==> src/rtl/pwm_peripheral_if.sv <==
// Register-side inputs and pad-side outputs of the PWM peripheral.
// There is no handshake on this bus: the control registers are level
// signals that are sampled every clk, and the pin drives and period_start
// are updated every clk. Nothing here uses valid or ready.
`timescale 1ns/1ps
interface pwm_peripheral_if;
    logic [7:0] en_reg_out_7_0;
    logic [7:0] en_reg_out_15_8;
    logic [7:0] en_reg_pwm_7_0;
    logic [7:0] en_reg_pwm_15_8;
    logic [7:0] pwm_duty_cycle;
    logic [7:0] out_7_0;
    logic [7:0] out_15_8;
    logic       period_start;

    // Register file side: drives the controls and observes the pins.
    modport master (
        output en_reg_out_7_0, en_reg_out_15_8,
        output en_reg_pwm_7_0, en_reg_pwm_15_8,
        output pwm_duty_cycle,
        input  out_7_0, out_15_8, period_start
    );

    // Peripheral side.
    modport slave (
        input  en_reg_out_7_0, en_reg_out_15_8,
        input  en_reg_pwm_7_0, en_reg_pwm_15_8,
        input  pwm_duty_cycle,
        output out_7_0, out_15_8, period_start
    );
endinterface

==> src/rtl/pwm_peripheral.sv <==
// 16-pin output stage. Each pin is driven low, driven high, or driven by
// one shared PWM waveform. A prescaler produces a counter tick every
// CLK_DIV clk cycles (CLK_DIV must be at least 1). An 8-bit period counter
// advances on each tick. The duty value goes through a shadow register, so
// a change only takes effect at a period wrap. When no pin is modulating,
// the shadow register loads the new duty value immediately.
`timescale 1ns/1ps
module pwm_peripheral #(
    parameter int CLK_DIV = 13
) (
    input  logic             clk,
    input  logic             rst_n,
    pwm_peripheral_if.slave  bus
);

    localparam int              DIV_W    = (CLK_DIV > 1) ? $clog2(CLK_DIV) : 1;
    localparam logic [DIV_W-1:0] DIV_LAST = DIV_W'(CLK_DIV - 1);

    logic [DIV_W-1:0] div_cnt;
    logic             tick;
    logic [7:0]       pwm_cnt;
    logic             wrap;
    logic [7:0]       duty_shadow;
    logic [15:0]      en_out;
    logic [15:0]      en_pwm;
    logic [15:0]      pwm_mask;
    logic             pwm_raw;
    logic [15:0]      pin_next;
    logic [15:0]      pins;
    logic             period_start_q;

    assign en_out   = {bus.en_reg_out_15_8, bus.en_reg_out_7_0};
    assign en_pwm   = {bus.en_reg_pwm_15_8, bus.en_reg_pwm_7_0};
    assign pwm_mask = en_out & en_pwm;

    assign tick = (div_cnt == DIV_LAST);
    assign wrap = tick && (pwm_cnt == 8'hFF);

    // Duty 0xFF is a special case. Without it the waveform would dip for
    // one tick at count 255.
    assign pwm_raw = (duty_shadow == 8'hFF) || (pwm_cnt < duty_shadow);

    // Pin mux: a pin that is not enabled is low, a static pin is high,
    // and a PWM pin follows the shared waveform.
    assign pin_next = en_out & (~en_pwm | {16{pwm_raw}});

    // Prescaler: free-running count 0..CLK_DIV-1.
    always_ff @(posedge clk or negedge rst_n) begin
        if (!rst_n) begin
            div_cnt <= '0;
        end else if (tick) begin
            div_cnt <= '0;
        end else begin
            div_cnt <= div_cnt + 1'b1;
        end
    end

    // Period counter: advances once per tick and wraps naturally at 8 bits.
    always_ff @(posedge clk or negedge rst_n) begin
        if (!rst_n) begin
            pwm_cnt <= 8'h00;
        end else if (tick) begin
            pwm_cnt <= pwm_cnt + 8'h01;
        end
    end

    // Shadow duty: loads at the period wrap, or at once when no pin is
    // modulating, so that a visible waveform never changes mid-period.
    always_ff @(posedge clk or negedge rst_n) begin
        if (!rst_n) begin
            duty_shadow <= 8'h00;
        end else if (wrap || (pwm_mask == 16'h0000)) begin
            duty_shadow <= bus.pwm_duty_cycle;
        end
    end

    // Registered pin drive and period_start pulse. The pulse is high in the
    // cycle where the counter first reads 0 after a wrap.
    always_ff @(posedge clk or negedge rst_n) begin
        if (!rst_n) begin
            pins           <= 16'h0000;
            period_start_q <= 1'b0;
        end else begin
            pins           <= pin_next;
            period_start_q <= wrap;
        end
    end

    assign bus.out_7_0      = pins[7:0];
    assign bus.out_15_8     = pins[15:8];
    assign bus.period_start = period_start_q;

endmodule

==> src/flat_wrapper.sv <==
// flat-port wrapper written by rule: the top's interface ports become plain ports
module pwm_peripheral_flat 
#(
    parameter int CLK_DIV = 13
)
  (clk, rst_n, bus_en_reg_out_7_0, bus_en_reg_out_15_8, bus_en_reg_pwm_7_0, bus_en_reg_pwm_15_8, bus_pwm_duty_cycle, bus_out_7_0, bus_out_15_8, bus_period_start);
  pwm_peripheral_if bus_i ();
  input  logic clk;
  input  logic rst_n;
  input wire logic [$bits(bus_i.en_reg_out_7_0)-1:0] bus_en_reg_out_7_0;
  input wire logic [$bits(bus_i.en_reg_out_15_8)-1:0] bus_en_reg_out_15_8;
  input wire logic [$bits(bus_i.en_reg_pwm_7_0)-1:0] bus_en_reg_pwm_7_0;
  input wire logic [$bits(bus_i.en_reg_pwm_15_8)-1:0] bus_en_reg_pwm_15_8;
  input wire logic [$bits(bus_i.pwm_duty_cycle)-1:0] bus_pwm_duty_cycle;
  output wire logic [$bits(bus_i.out_7_0)-1:0] bus_out_7_0;
  output wire logic [$bits(bus_i.out_15_8)-1:0] bus_out_15_8;
  output wire logic [$bits(bus_i.period_start)-1:0] bus_period_start;
  assign bus_i.en_reg_out_7_0 = bus_en_reg_out_7_0;
  assign bus_i.en_reg_out_15_8 = bus_en_reg_out_15_8;
  assign bus_i.en_reg_pwm_7_0 = bus_en_reg_pwm_7_0;
  assign bus_i.en_reg_pwm_15_8 = bus_en_reg_pwm_15_8;
  assign bus_i.pwm_duty_cycle = bus_pwm_duty_cycle;
  assign bus_out_7_0 = bus_i.out_7_0;
  assign bus_out_15_8 = bus_i.out_15_8;
  assign bus_period_start = bus_i.period_start;
  pwm_peripheral #(.CLK_DIV(CLK_DIV)) u_core (.clk(clk), .rst_n(rst_n), .bus(bus_i));
endmodule
==> config.mk <==
export PLATFORM = ihp-sg13g2
export DESIGN_NAME = pwm_peripheral_flat
export DESIGN_NICKNAME = d
export VERILOG_FILES = /design/src/rtl/pwm_peripheral_if.sv /design/src/rtl/pwm_peripheral.sv /design/src/flat_wrapper.sv
export SDC_FILE = /design/constraint.sdc
export NUM_CORES = 1
export LEC_CHECK = 0
export ABC_AREA = 0
export BUFFER_PORTS_ARGS = -buffer_cell sg13g2_buf_2
export CAP_MARGIN = 10
export CORE_UTILIZATION = 31
export CTS_CLUSTER_SIZE = 4
export DETAILED_ROUTE_END_ITERATION = 7
export MAX_ROUTING_LAYER = Metal4
export PLACE_DENSITY = 0.52
export SYNTH_ARGS = -nofsm -noshare
export SYNTH_HDL_FRONTEND = slang
export SYNTH_SLANG_ARGS = --single-unit
==> constraint.sdc <==
create_clock -name clk -period 1.7 [get_ports clk]
set_input_delay 0.17 -clock clk [delete_from_list [all_inputs] [get_ports clk]]
set_output_delay 0.17 -clock clk [all_outputs]
set_load 0.005 [all_outputs]
==> summary.txt, run 1 <==
Synthesis
  – Most used DFF post-synth: dfrbpq_1
  – Synth area leaders: dfrbpq_1, nand4_1, and4_1
  – Syn_nets: 232
  – Sequential element share of the synthesized area: 52.9%
  – Seq cells post-synth: 37
  – Distinct cell type count after synthesis: 24
  – Post-Syn Instances: 190
  – Syn avg cell area: between 15 and 20 sq um
  – Synth area leader: dfrbpq_1
  – Synthesis Warnings: 1
  – Share of the synthesized area in the top cell type: 52.9%
  – Post-Syn Area: 0.00342 sq mm

Cells and area
  – Number of fill cells: 676
  – N_diodes: 0
  – Design Area, Final: 0.00415 sq mm
  – Fin util: about two fifths
  – Finished Layout Cells: between 200 and 300
  – Fin nets: approximately 310
  – Syn-to-layout area delta: 21.2%
  – Share of cells above drive strength 1: 26.5%

Floorplan
  – Row count: 27
  – Die Span Y: 140 um
  – IO Pins: around 60
  – Die area: 0.0196 sq mm
  – Core area: 0.0107 sq mm
  – Tap cells: 0
  – Starting Density: 32.1%
  – Die Wd: 140 um

Critical path
  – WP data required: 1.81 ns
  – Crit-path slowest cell: buf_1
  – Endpoint class of the critical path: register
  – Critical path fanouts, max: 8
  – Reg2reg path depth: 6
  – Critical path arrival: 1.50 ns
  – Worst setup path class: reg2reg
  – Slowest stage delay, CP: between 0.2 and 0.25 ns
  – Startpoint types: register
  – CP Cell Sequence: nand2b_2, nor4_2, nand3_1, o21ai_1, buf_1, mux2_1

Clock tree
  – Clk sink count: 37
  – Max clock buf depth: 2
  – Resized Gates After CTS: 0
  – Worst-Skew Late Latency: 0.23 ns
  – Clk root buf: buf_4
  – Post-CTS Setup Repair Bufs: 0
  – Num CTS Buffers: 9
  – CTS tree: done
  – CTS Hold Buffers Added: 0
  – Clk slew on worst S/H paths: 0.04 ns
  – Htree depth: 3

Timing
  – Slew headroom: 90.0%
  – Worst Tran Pin Value: 0.251 ns
  – RSZ-0062 raised after global routing: no
  – Setup violation total in the final timing report: 0
  – Final hold vios: 0
  – FMAX: 716 MHz
  – Crit path time final: 1.40 ns
  – Max-fanout violation count: 0
  – Hold WS: roughly 0.10 ns
  – Fin worst setup slack: 0.303 ns
  – Clock Skews: 0.00669 ns
  – Final Cycle Share: 82.2%
  – Final Slew Violations: 0
  – Fin Setup TNS: 0 ns

Drt
  – 1st-iter DRT viols: 95
  – WL final: 7280 um
  – DR WL/cell: 27.2 um
  – Vias per inst: between 6 and 7
  – Post-route DRC violation count: 0
  – DR vias: roughly 1,600
  – Final ANT Viol Nets: 0
  – TritonRoute pass-1 iters: 4

GRT
  – Total track usage: under 10%
  – Global route overflow: 0
  – Initial antenna violation count: 0
  – Vias in the first global route: between 1,500 and 2,000
  – First-pass GRT wire length: around 11,000 um
  – Largest net degree at the start of global routing: 9

Place
  – Setup slack at placement: approximately 0.3 ns
  – Number of port buffers: 58
  – Routability cong.: 0.586
  – DP Area: 0.00400 sq mm
  – HPWL Detailed: 5810 um
  – Placed Cells: approximately 260

Outcome
  – Status: finished clean

Pwr
  – PD cells: 455 mW/mm^2
  – Total power: 1.89 mW
  – Max VDD drop: approximately 3.2 mV
  – Pleak: 427 nW

Worst hold path
  – Worst hold path type: in2reg
  – Hold Path Stages: 2

Job
  – Max-cap violation count: 0
area by class of cell:
type                    count  area (sq um)  share of cell area, %
clock buffers               9           131                   3.15
repair buffers             77           668                   16.1
clock inverters             3          16.3                  0.394
flip-flops and latches     37          1810                   43.7
inverters                   5          27.2                  0.656
multi-input cells         137          1500                   36.0
final timing paths:
check                                              startpoint  slack (ns)                                end
worst max register to register    u_core.div_cnt[0]$_DFF_PN0_        0.30  u_core.duty_shadow[1]$_DFFE_PN0P_
worst max-delay path              u_core.div_cnt[0]$_DFF_PN0_        0.30  u_core.duty_shadow[1]$_DFFE_PN0P_
worst min register to register  u_core.pwm_cnt[2]$_DFFE_PN0P_        0.31      u_core.pwm_cnt[2]$_DFFE_PN0P_
max in group asynchronous                               rst_n        1.14      u_core.pwm_cnt[2]$_DFFE_PN0P_
worst min-delay path                   bus_en_reg_out_15_8[0]        0.10           u_core.pins[8]$_DFF_PN0_
min in group asynchronous                               rst_n        0.19          u_core.pins[15]$_DFF_PN0_
state kept, by name, indices dropped and copies added (netlist names):
signal,flops
u_core.pins,16
u_core.duty_shadow,8
u_core.pwm_cnt,8
u_core.div_cnt,4
u_core.bus.period_start,1
routing by layer:
metal | up-vias | global-route usage, % | wire [um]
Metal1 | 890 | - | -
Metal2 | 698 | 12.9 | 3590
Metal3 | 31 | 8.59 | 3540
Metal4 | 0 | 0 | 157
Metal5 | - | - | 0
critical path, delay by kind of cell (launching register included):
kind | cells | cell delay (ns)
compound gates | 1 | 0.14
simple gates | 3 | 0.50
mux | 1 | 0.21
buf+inv | 1 | 0.23
flops | 1 | 0.21
placed cells by master, fill, tap and decap left out, drive strengths merged, types with 3 or more instances in the layout:
cell / instances
xnor2: 5
nand2b: 9
inv: 8
o21ai: 4
a22oi: 10
buf: 86
xor2: 4
mux2: 8
nor2b: 3
dfrbpq: 37
nor2: 5
nand3: 21
and4: 16
nand4: 23
nand2: 21
logic make-up (layout without fill, tap and decap cells):
kind of cell / count (synthesis) / in the layout / synth area share [%]
buf+inv: 16 / 94 / 3.39
flops: 37 / 37 / 52.9
mux: 8 / 8 / 4.24
xor+xnor: 9 / 9 / 3.82
simple gates: 104 / 104 / 30.7
compound gates: 16 / 16 / 4.92
cell usage after synthesis (2+ instances only):
library cell,number
nor2b_1,3
nand4_1,23
o21ai_1,4
nand3b_1,2
a22oi_1,10
xor2_1,4
nor2_1,5
buf_1,9
nand2b_1,8
nand2_1,21
or2_1,2
dfrbpq_1,37
xnor2_1,5
nand3_1,21
and4_1,16
inv_1,5
mux2_1,8
where the power goes:
part / total, mW / switching [mW] / internal (mW)
Clock: 0.397 / 0.198 / 0.199
Combinational: 0.225 / 0.116 / 0.108
Sequential: 1.27 / 0.0340 / 1.23
Total: 1.89 / 0.348 / 1.54
Note: power is estimated with default switching activity, not from simulation.
==> inputs of run 2 (changes only) <==
--- a/config.mk
+++ b/config.mk
@@ -5,14 +5,14 @@
 export SDC_FILE = /design/constraint.sdc
 export NUM_CORES = 1
 export LEC_CHECK = 0
-export ABC_AREA = 0
+export ABC_AREA = 1
 export BUFFER_PORTS_ARGS = -buffer_cell sg13g2_buf_2
 export CAP_MARGIN = 10
 export CORE_UTILIZATION = 31
 export CTS_CLUSTER_SIZE = 4
 export DETAILED_ROUTE_END_ITERATION = 7
 export MAX_ROUTING_LAYER = Metal4
-export PLACE_DENSITY = 0.52
+export PLACE_DENSITY = 0.55
 export SYNTH_ARGS = -nofsm -noshare
 export SYNTH_HDL_FRONTEND = slang
 export SYNTH_SLANG_ARGS = --single-unit
==> constraint.sdc (replaced) <==
create_clock -name clk -period 1.1 [get_ports clk]
set_input_delay 0.11 -clock clk [delete_from_list [all_inputs] [get_ports clk]]
set_output_delay 0.11 -clock clk [all_outputs]
set_load 0.005 [all_outputs]
==> run 2 against run 1 <==
Against the previous run: clock power increased by 52%; critical path type unchanged; cell area decreased by 2.9%; largest cell class unchanged; sequential cell count unchanged; clock-buffer cell count unchanged.
==> summary.txt, run 2 <==
Synthesis
  – Post-Syn Instances: 186 (was 190)
  – Most used DFF post-synth: dfrbpq_1 (unchanged)
  – Post-Syn Area: 0.00309 sq mm (was 0.00342 sq mm)
  – Syn avg cell area: 16.6 sq um (was 18.0 sq um)
  – Distinct cell type count after synthesis: 24 (unchanged)
  – Top-count cell post-synth: nand2_1 (was dfrbpq_1)
  – Synthesis Warnings: 1 (unchanged)
  – Share of the synthesized area in the top cell type: 58.7% (was 52.9%)
  – Synth area leaders: dfrbpq_1, nand2_1, a21oi_1 (was dfrbpq_1, nand4_1, and4_1)
  – Sequential element share of the synthesized area: 58.7% (was 52.9%)
  – Seq cells post-synth: 37 (unchanged)
  – Syn_nets: 228 (was 232)
  – Synth area leader: dfrbpq_1 (unchanged)
  – Top cells by count, synth: nand2_1, dfrbpq_1, inv_1, a21oi_1, nand3_1 (was dfrbpq_1, nand4_1, nand2_1, nand3_1, and4_1)

Critical path
  – Crit-path slowest cell: dfrbpq_1 (was buf_1)
  – Startpoint types: register (unchanged)
  – R2R setup slack: 0.07 ns (was 0.30 ns)
  – WP data required: 1.21 ns (was 1.81 ns)
  – CP bufs+invs: 0 (was 1)
  – CP Cell Sequence: nand2_2, nand2b_2, nor2b_2, nand4_1, nor2_2, nand3_1, nor2b_1 (was nand2b_2, nor4_2, nand3_1, o21ai_1, buf_1, mux2_1)
  – Reg2reg path depth: 7 (was 6)
  – R2r endpoint: u_core.bus.period_start$_DFF_PN0_ (was u_core.duty_shadow[1]$_DFFE_PN0P_)
  – Slowest stage delay, CP: 0.19 ns (was 0.23 ns)
  – RR Startpoint: u_core.div_cnt[3]$_DFF_PN0_ (was u_core.div_cnt[0]$_DFF_PN0_)
  – Endpoint class of the critical path: register (unchanged)
  – Critical path fanouts, max: 4 (was 8)
  – Cell family with most CP delay: simple AND/OR/NAND/NOR gates (unchanged)
  – Worst setup path class: reg2reg (unchanged)
  – Critical path arrival: 1.13 ns (was 1.50 ns)

Pwr
  – Sw Share: 17.3% (was 18.4%)
  – Sequential share of power: 67.6% (was 67.1%)
  – PD cells: 733 mW/mm^2 (was 455 mW/mm^2)
  – Int Pwr: 2.44 mW (was 1.54 mW)
  – Logic pwr share: 11.9% (about the same)
  – Clock power share: 20.5% (was 21.0%)
  – Max VDD drop: 6.08 mV (was 3.20 mV)
  – Pleak: 378 nW (was 427 nW)
  – Switch Pwr: 510 uW (was 348 uW)
  – Total power: 2.95 mW (was 1.89 mW)

Timing
  – Fin Setup TNS: 0 ns (unchanged)
  – Final hold vios: 0 (unchanged)
  – Crit path time final: 1.03 ns (was 1.40 ns)
  – Worst Tran Pin Value: 0.237 ns (was 0.251 ns)
  – Fin worst setup slack: 0.0715 ns (was 0.303 ns)
  – RSZ-0062 raised after global routing: yes (was no)
  – Final Cycle Share: 93.5% (was 82.2%)
  – Slew headroom: 90.5% (was 90.0%)
  – Final Slew Violations: 0 (unchanged)
  – Clock Skews: 0.00361 ns (was 0.00669 ns)
  – FMAX: 972 MHz (was 716 MHz)
  – Max-fanout violation count: 0 (unchanged)
  – Setup violation total in the final timing report: 0 (unchanged)

Worst hold path
  – Hold Path Sink: u_core.pins[4]$_DFF_PN0_ (was u_core.pins[8]$_DFF_PN0_)
  – Hold Path Stages: 2 (unchanged)
  – Worst hold path type: in2reg (unchanged)
  – Hold_sp: bus_en_reg_pwm_7_0[4] (was bus_en_reg_out_15_8[0])

Drt
  – TritonRoute pass-1 iters: 4 (unchanged)
  – DR vias: 1,394 (was 1,619)
  – DR WL/cell: 22.0 um (was 27.2 um)
  – Routed wl Metal4: 7 um (was 157 um)
  – DRT Metal2 WL: 3030 um (was 3590 um)
  – Post-route DRC violation count: 0 (unchanged)
  – Metal3 wire len: 3080 um (was 3540 um)
  – Vias per inst: 5.01 (was 6.04)
  – Final ANT Viol Nets: 0 (unchanged)
  – WL final: 6110 um (was 7280 um)
  – 1st-iter DRT viols: 39 (was 95)

Floorplan
  – Die Span Y: 135 um (was 140 um)
  – Tap cells: 0 (unchanged)
  – Die Wd: 135 um (was 140 um)
  – IO Pins: 59 (unchanged)
  – Die area: 0.0182 sq mm (was 0.0196 sq mm)
  – Row count: 26 (was 27)
  – Starting Density: 31.6% (was 32.1%)
  – Core area: 0.00977 sq mm (was 0.0107 sq mm)

Cells and area
  – N_diodes: 0 (unchanged)
  – Biggest regs: u_core.pins (16), u_core.duty_shadow (8), u_core.pwm_cnt (8) (unchanged)
  – Syn-to-layout area delta: 30.4% (was 21.2%)
  – Largest reg by FF count: u_core.pins (unchanged)
  – Fin nets: 319 (was 309)
  – Design Area, Final: 0.00403 sq mm (was 0.00415 sq mm)
  – Share of cells above drive strength 1: 36.7% (was 26.5%)
  – Leading cell types in the layout, fill and taps excluded: buf_2, nand2_1, inv_1, dfrbpq_1, buf_1 (was buf_2, dfrbpq_1, nand4_1, nand3_1, nand2_1)
  – Largest register FFs: 16 (unchanged)
  – Finished Layout Cells: 278 (was 268)
  – Commonest non-fill, non-tap cell in the layout: buf_2 (unchanged)

GRT
  – Total track usage: 6.89% (was 7.30%)
  – Largest net degree at the start of global routing: 9 (unchanged)
  – Vias in the first global route: 1,587 (was 1,730)
  – Initial antenna violation count: 0 (unchanged)
  – First-pass GRT wire length: 9450 um (was 11,200 um)
  – Global route overflow: 0 (unchanged)

Clock tree
  – Num CTS Buffers: 9 (unchanged)
  – Max clock buf depth: 2 (unchanged)
  – Clk slew on worst S/H paths: 0.04 ns (about the same)
  – Htree depth: 3 (unchanged)
  – Clk sink count: 37 (unchanged)
  – Clk root buf: buf_4 (unchanged)
  – Worst-Skew Late Latency: 0.23 ns (about the same)
  – CTS tree: done (unchanged)

Place
  – Routability cong.: 0.710 (was 0.586)
  – DP Area: 0.00373 sq mm (was 0.00400 sq mm)
  – HPWL Detailed: 4910 um (was 5810 um)
  – Number of port buffers: 58 (unchanged)
  – Placed Cells: 259 (was 256)
  – Setup slack at placement: 0.0481 ns (was 0.304 ns)

Outcome
  – Status: finished clean (unchanged)

Job
  – Max-cap violation count: 0 (unchanged)
-- run 2: cell count changes after synthesis, moves of 3 or more --
cell      previous run  this run
nand3_1             21        12
a21oi_1              1        19
nand2_2              0         5
buf_1                9         1
nand2_1             21        39
nand2b_1             8         2
a22oi_1             10         2
mux2_1               8         0
nor2_1               5         8
nand4_1             23         3
inv_1                5        27
and4_1              16         0
-- run 2: stage by stage --
stage          hold slack [ns]  util (%)
3_5_place_dp             0.255      38.2
4_1_cts                0.00840      39.7
2_1_floorplan            0.181         -
5_1_grt                0.00174      41.2
3_3_place_gp             0.256      38.2
6_report                0.0202      41.2
-- run 2: worst max-delay path by stage --
| stage | start | endpoint | slack (ns) | cells past startpoint |
|---|---|---|---|---|
| after global routing | u_core.div_cnt[2]$_DFF_PN0_ | u_core.bus.period_start$_DFF_PN0_ | -0.01 | 7 |
| after detailed placement | u_core.pwm_cnt[3]$_DFFE_PN0P_ | u_core.pins[1]$_DFF_PN0_ | 0.05 | 11 |
| after CTS | u_core.pwm_cnt[3]$_DFFE_PN0P_ | u_core.pins[1]$_DFF_PN0_ | 0.03 | 11 |
| after floorplan | u_core.pwm_cnt[1]$_DFFE_PN0P_ | u_core.duty_shadow[0]$_DFFE_PN0P_ | 0.11 | 8 |
| after global placement | u_core.pwm_cnt[3]$_DFFE_PN0P_ | u_core.pins[1]$_DFF_PN0_ | 0.05 | 11 |
| final | u_core.div_cnt[3]$_DFF_PN0_ | u_core.bus.period_start$_DFF_PN0_ | 0.07 | 7 |
-- run 2: metal layers --
metal   part of all wire, %  global-route usage [%]  vias up
Metal5                    0                       -        -
Metal4                 0.11                       0        0
Metal3                   50                    8.98        5
Metal2                   50                    11.1      581
Metal1                    -                       -      808
-- run 2: layout make-up --
class	instances	area [sq um]
clock buffers	9	131
clock inverters	3	16.3
fillers	620	5740
inverters	29	167
multi-input cells	118	1130
flip-flops and latches	37	1830
repair buffers	82	755
-- run 2: power by group through the flow --
stage               Clock [mW]  Combinational [mW]  Sequential (mW)
detailed placement           0               0.327             2.00
CTS                      0.631               0.330             1.99
floorplan                    0               0.161             2.00
global placement             0               0.334             2.00
global route             0.688               0.395             2.01
finish                   0.605               0.352             2.00
-- run 2: kinds of logic (layout without fill, tap and decap cells) --
group	Yosys count	count (layout)	synth area share, %
simple gates	82	82	22.7
flops	37	37	58.7
buf+inv	31	123	5.93
compound gates	28	28	8.87
xor+xnor	8	8	3.76
-- run 2: worst register-to-register path, stage by stage (launching register included) --
cell and delay [ns]:
dfrbpq_1 0.19, nand2_2 0.06, nand2b_2 0.14, nor2b_2 0.09, nand4_1 0.19, nor2_2 0.11, nand3_1 0.08, nor2b_1 0.06
-- run 2: what timing repair did --
item                                    in CTS  in global routing
endpoints found under the setup margin       0                 23
resized for setup                            0                 22
setup buffers                                0                  5
hold buffers                                 0                  2
endpoints found under the hold margin        0                  2
==> inputs of run 3 (changes only) <==
--- a/config.mk
+++ b/config.mk
@@ -5,14 +5,13 @@
 export SDC_FILE = /design/constraint.sdc
 export NUM_CORES = 1
 export LEC_CHECK = 0
-export ABC_AREA = 1
 export BUFFER_PORTS_ARGS = -buffer_cell sg13g2_buf_2
 export CAP_MARGIN = 10
 export CORE_UTILIZATION = 31
 export CTS_CLUSTER_SIZE = 4
 export DETAILED_ROUTE_END_ITERATION = 7
 export MAX_ROUTING_LAYER = Metal4
-export PLACE_DENSITY = 0.55
+export PLACE_DENSITY = 0.54
 export SYNTH_ARGS = -nofsm -noshare
 export SYNTH_HDL_FRONTEND = slang
 export SYNTH_SLANG_ARGS = --single-unit
==> run 3 against run 2 <==
Against the previous run: combinational power rose by 22%; cell area rose by 12%; first-iteration DRC count rose by 140%; via count rose by 26%; register-to-register slack got worse by 0.07 ns; sequential power barely moved; total power rose by 4.6%; setup slack got worse by 0.068 ns; clock-buffer cell count rose by 4; global-route usage rose by 0.85 points.
==> summary.txt, run 3 (synthesis gave the netlist of run 1 again) <==
Critical path
  – Startpoint types: register (unchanged)
  – R2r endpoint: u_core.duty_shadow[0]$_DFFE_PN0P_ (was u_core.bus.period_start$_DFF_PN0_)
  – Worst setup path class: reg2reg (unchanged)
  – Critical path arrival: 1.21 ns (was 1.13 ns)
  – R2R setup slack: 0.004 ns (was 0.07 ns)
  – Reg2reg path depth: 6 (was 7)
  – Endpoint class of the critical path: register (unchanged)
  – WP data required: 1.21 ns (about the same)
  – Critical path fanouts, max: 8 (was 4)
  – RR Startpoint: u_core.pwm_cnt[2]$_DFFE_PN0P_ (was u_core.div_cnt[3]$_DFF_PN0_)

Timing
  – FMAX: 912 MHz (was 972 MHz)
  – Clock Skews: 0.00393 ns (was 0.00361 ns)
  – Final hold vios: 0 (unchanged)
  – Setup violation total in the final timing report: 0 (unchanged)
  – Worst Tran Pin Value: 0.232 ns (was 0.237 ns)
  – Fin worst setup slack: 0.00386 ns (was 0.0715 ns)
  – Final Slew Violations: 0 (unchanged)
  – RSZ-0062 raised after global routing: yes (unchanged)
  – Crit path time final: 1.10 ns (was 1.03 ns)
  – Final Cycle Share: 99.6% (was 93.5%)
  – Slew headroom: 90.7% (was 90.5%)
  – Hold WS: 0.0431 ns (was 0.0202 ns)
  – Max-fanout violation count: 0 (unchanged)

Cells and area
  – Syn-to-layout area delta: 31.6% (was 30.4%)
  – Largest register FFs: 16 (unchanged)
  – Share of cells above drive strength 1: 32.9% (was 36.7%)
  – Largest reg by FF count: u_core.pins (unchanged)
  – Commonest non-fill, non-tap cell in the layout: buf_2 (unchanged)
  – N_diodes: 0 (unchanged)
  – Leading cell types in the layout, fill and taps excluded: buf_2, dfrbpq_1, buf_1, nand4_1 (was buf_2, nand2_1, inv_1, dfrbpq_1, buf_1)
  – Fin nets: 332 (was 319)
  – Fin util: 42.2% (was 41.2%)
  – Biggest regs: u_core.pins (16), u_core.duty_shadow (8), u_core.pwm_cnt (8) (unchanged)

Pwr
  – Sw Share: 19.0% (was 17.3%)
  – Int Pwr: 2.50 mW (was 2.44 mW)
  – Switch Pwr: 588 uW (was 510 uW)
  – Max VDD drop: 5.95 mV (was 6.08 mV)
  – Pleak: 409 nW (was 378 nW)
  – Logic pwr share: 13.9% (was 11.9%)
  – Sequential share of power: 63.8% (was 67.6%)
  – PD cells: 686 mW/mm^2 (was 733 mW/mm^2)
  – Clock power share: 22.3% (was 20.5%)

GRT
  – Total track usage: 7.74% (was 6.89%)
  – First-pass GRT wire length: 12,000 um (was 9450 um)
  – Vias in the first global route: 1,885 (was 1,587)
  – Global route overflow: 0 (unchanged)
  – Largest net degree at the start of global routing: 9 (unchanged)
  – Initial antenna violation count: 0 (unchanged)

Clock tree
  – Clk sink count: 37 (unchanged)
  – Worst-Skew Late Latency: 0.23 ns (about the same)
  – Num CTS Buffers: 9 (unchanged)
  – CTS tree: done (unchanged)
  – Htree depth: 3 (unchanged)
  – Clk root buf: buf_4 (unchanged)
  – CTS Hold Buffers Added: 0 (unchanged)
  – Clk slew on worst S/H paths: 0.04 ns (about the same)
  – Max clock buf depth: 2 (unchanged)

Place
  – Routability cong.: 0.583 (was 0.710)
  – HPWL Detailed: 6050 um (was 4910 um)
  – Setup slack at placement: -0.0444 ns (was 0.0481 ns)
  – Number of port buffers: 58 (unchanged)

Drt
  – DR vias: 1,762 (was 1,394)
  – Post-route DRC violation count: 0 (unchanged)
  – 1st-iter DRT viols: 93 (was 39)
  – WL final: 7570 um (was 6110 um)
  – TritonRoute pass-1 iters: 4 (unchanged)
  – Final ANT Viol Nets: 0 (unchanged)
  – Vias per inst: 5.97 (was 5.01)
  – DR WL/cell: 25.7 um (was 22.0 um)

Worst hold path
  – Hold_sp: bus_en_reg_out_15_8[4] (was bus_en_reg_pwm_7_0[4])
  – Hold Path Sink: u_core.pins[12]$_DFF_PN0_ (was u_core.pins[4]$_DFF_PN0_)
  – Hold Path Stages: 2 (unchanged)
  – Worst hold path type: in2reg (unchanged)

Floorplan
  – Starting Density: 32.1% (was 31.6%)
  – Core area: 0.0107 sq mm (was 0.00977 sq mm)
  – Row count: 27 (was 26)
  – IO Pins: 59 (unchanged)
  – Die Wd: 140 um (was 135 um)
  – Die area: 0.0196 sq mm (was 0.0182 sq mm)
  – Tap cells: 0 (unchanged)
  – Die Span Y: 140 um (was 135 um)

Job
  – Max-cap violation count: 0 (unchanged)

Outcome
  – Status: finished clean (unchanged)
==> run 3: changes by cell type in the layout (fill, tap and decap cells not counted), moves of 7 or more <==
cell / change
nand3_1: +9
and4_1: +16
buf_2: +7
nand4_1: +20
nand2_2: -8
mux2_1: +8
nand2_1: -15
buf_1: +10
a22oi_1: +8
a21oi_1: -14
inv_1: -21
==> run 3: timing repair <==
| action | in CTS | in global routing |
|---|---|---|
| endpoints found under the setup margin | 22 | 25 |
| gates resized for setup | 4 | 14 |
| setup buffers | 1 | 0 |
| pin swaps | 1 | 16 |
| endpoints found under the hold margin | 0 | 0 |
==> run 3: how the worst max path moves through the flow <==
stage	endpoint	depth (start not counted)	slack [ns]	from
floorplan	u_core.duty_shadow[2]$_DFFE_PN0P_	6	-0.11	u_core.pwm_cnt[0]$_DFFE_PN0P_
global placement	u_core.pins[2]$_DFF_PN0_	7	-0.02	u_core.pwm_cnt[1]$_DFFE_PN0P_
detailed placement	u_core.pins[3]$_DFF_PN0_	7	-0.04	u_core.pwm_cnt[1]$_DFFE_PN0P_
CTS	u_core.duty_shadow[0]$_DFFE_PN0P_	6	-0.008	u_core.pwm_cnt[0]$_DFFE_PN0P_
global route	u_core.duty_shadow[0]$_DFFE_PN0P_	6	-0.08	u_core.pwm_cnt[0]$_DFFE_PN0P_
finish	u_core.duty_shadow[0]$_DFFE_PN0P_	6	0.004	u_core.pwm_cnt[2]$_DFFE_PN0P_
==> run 3: per-stage QoR <==
stage	instance area [sq um]	power (mW)	setup TNS (ns)	cells
floorplan	3430	2.15	-0.852	190
global placement	4250	2.37	-0.0717	279
detailed placement	4250	2.37	-0.239	279
CTS	4440	3.08	-0.00972	296
global route	4510	3.23	-1.01	295
finish	4510	3.09	0	295
==> run 3: layer usage <==
| metal | wire length [um] | track usage [%] |
|---|---|---|
| Metal2 | 3880 | 14.0 |
| Metal3 | 3550 | 8.90 |
| Metal4 | 133 | 0 |
| Metal5 | 0 | - |
==> run 3: cell type report <==
cell class	count	area [sq um]
Sequential cell	37	1820
Multi-Input combinational cell	137	1510
Inverter	5	27.2
Timing Repair Buffer	100	967
Fill cell	679	6170
Clock buffer	13	160
Clock inverter	3	16.3
==> run 3: power groups by stage <==
stage / Sequential, mW / Combinational [mW] / Clock (mW)
after floorplan: 1.96 / 0.182 / 0
after global placement: 1.98 / 0.388 / 0
after detailed placement: 1.99 / 0.388 / 0
after CTS: 1.97 / 0.396 / 0.715
after global routing: 1.98 / 0.471 / 0.778
final: 1.97 / 0.430 / 0.689
==> run 3: worst max-delay path, cell delays in order, from the launching register on <==
cell and delay (ns):
dfrbpq_1 0.18, nand3_1 0.10, nor4_2 0.14, nand3_1 0.12, o21ai_1 0.16, buf_8 0.13
mux2_1 0.15
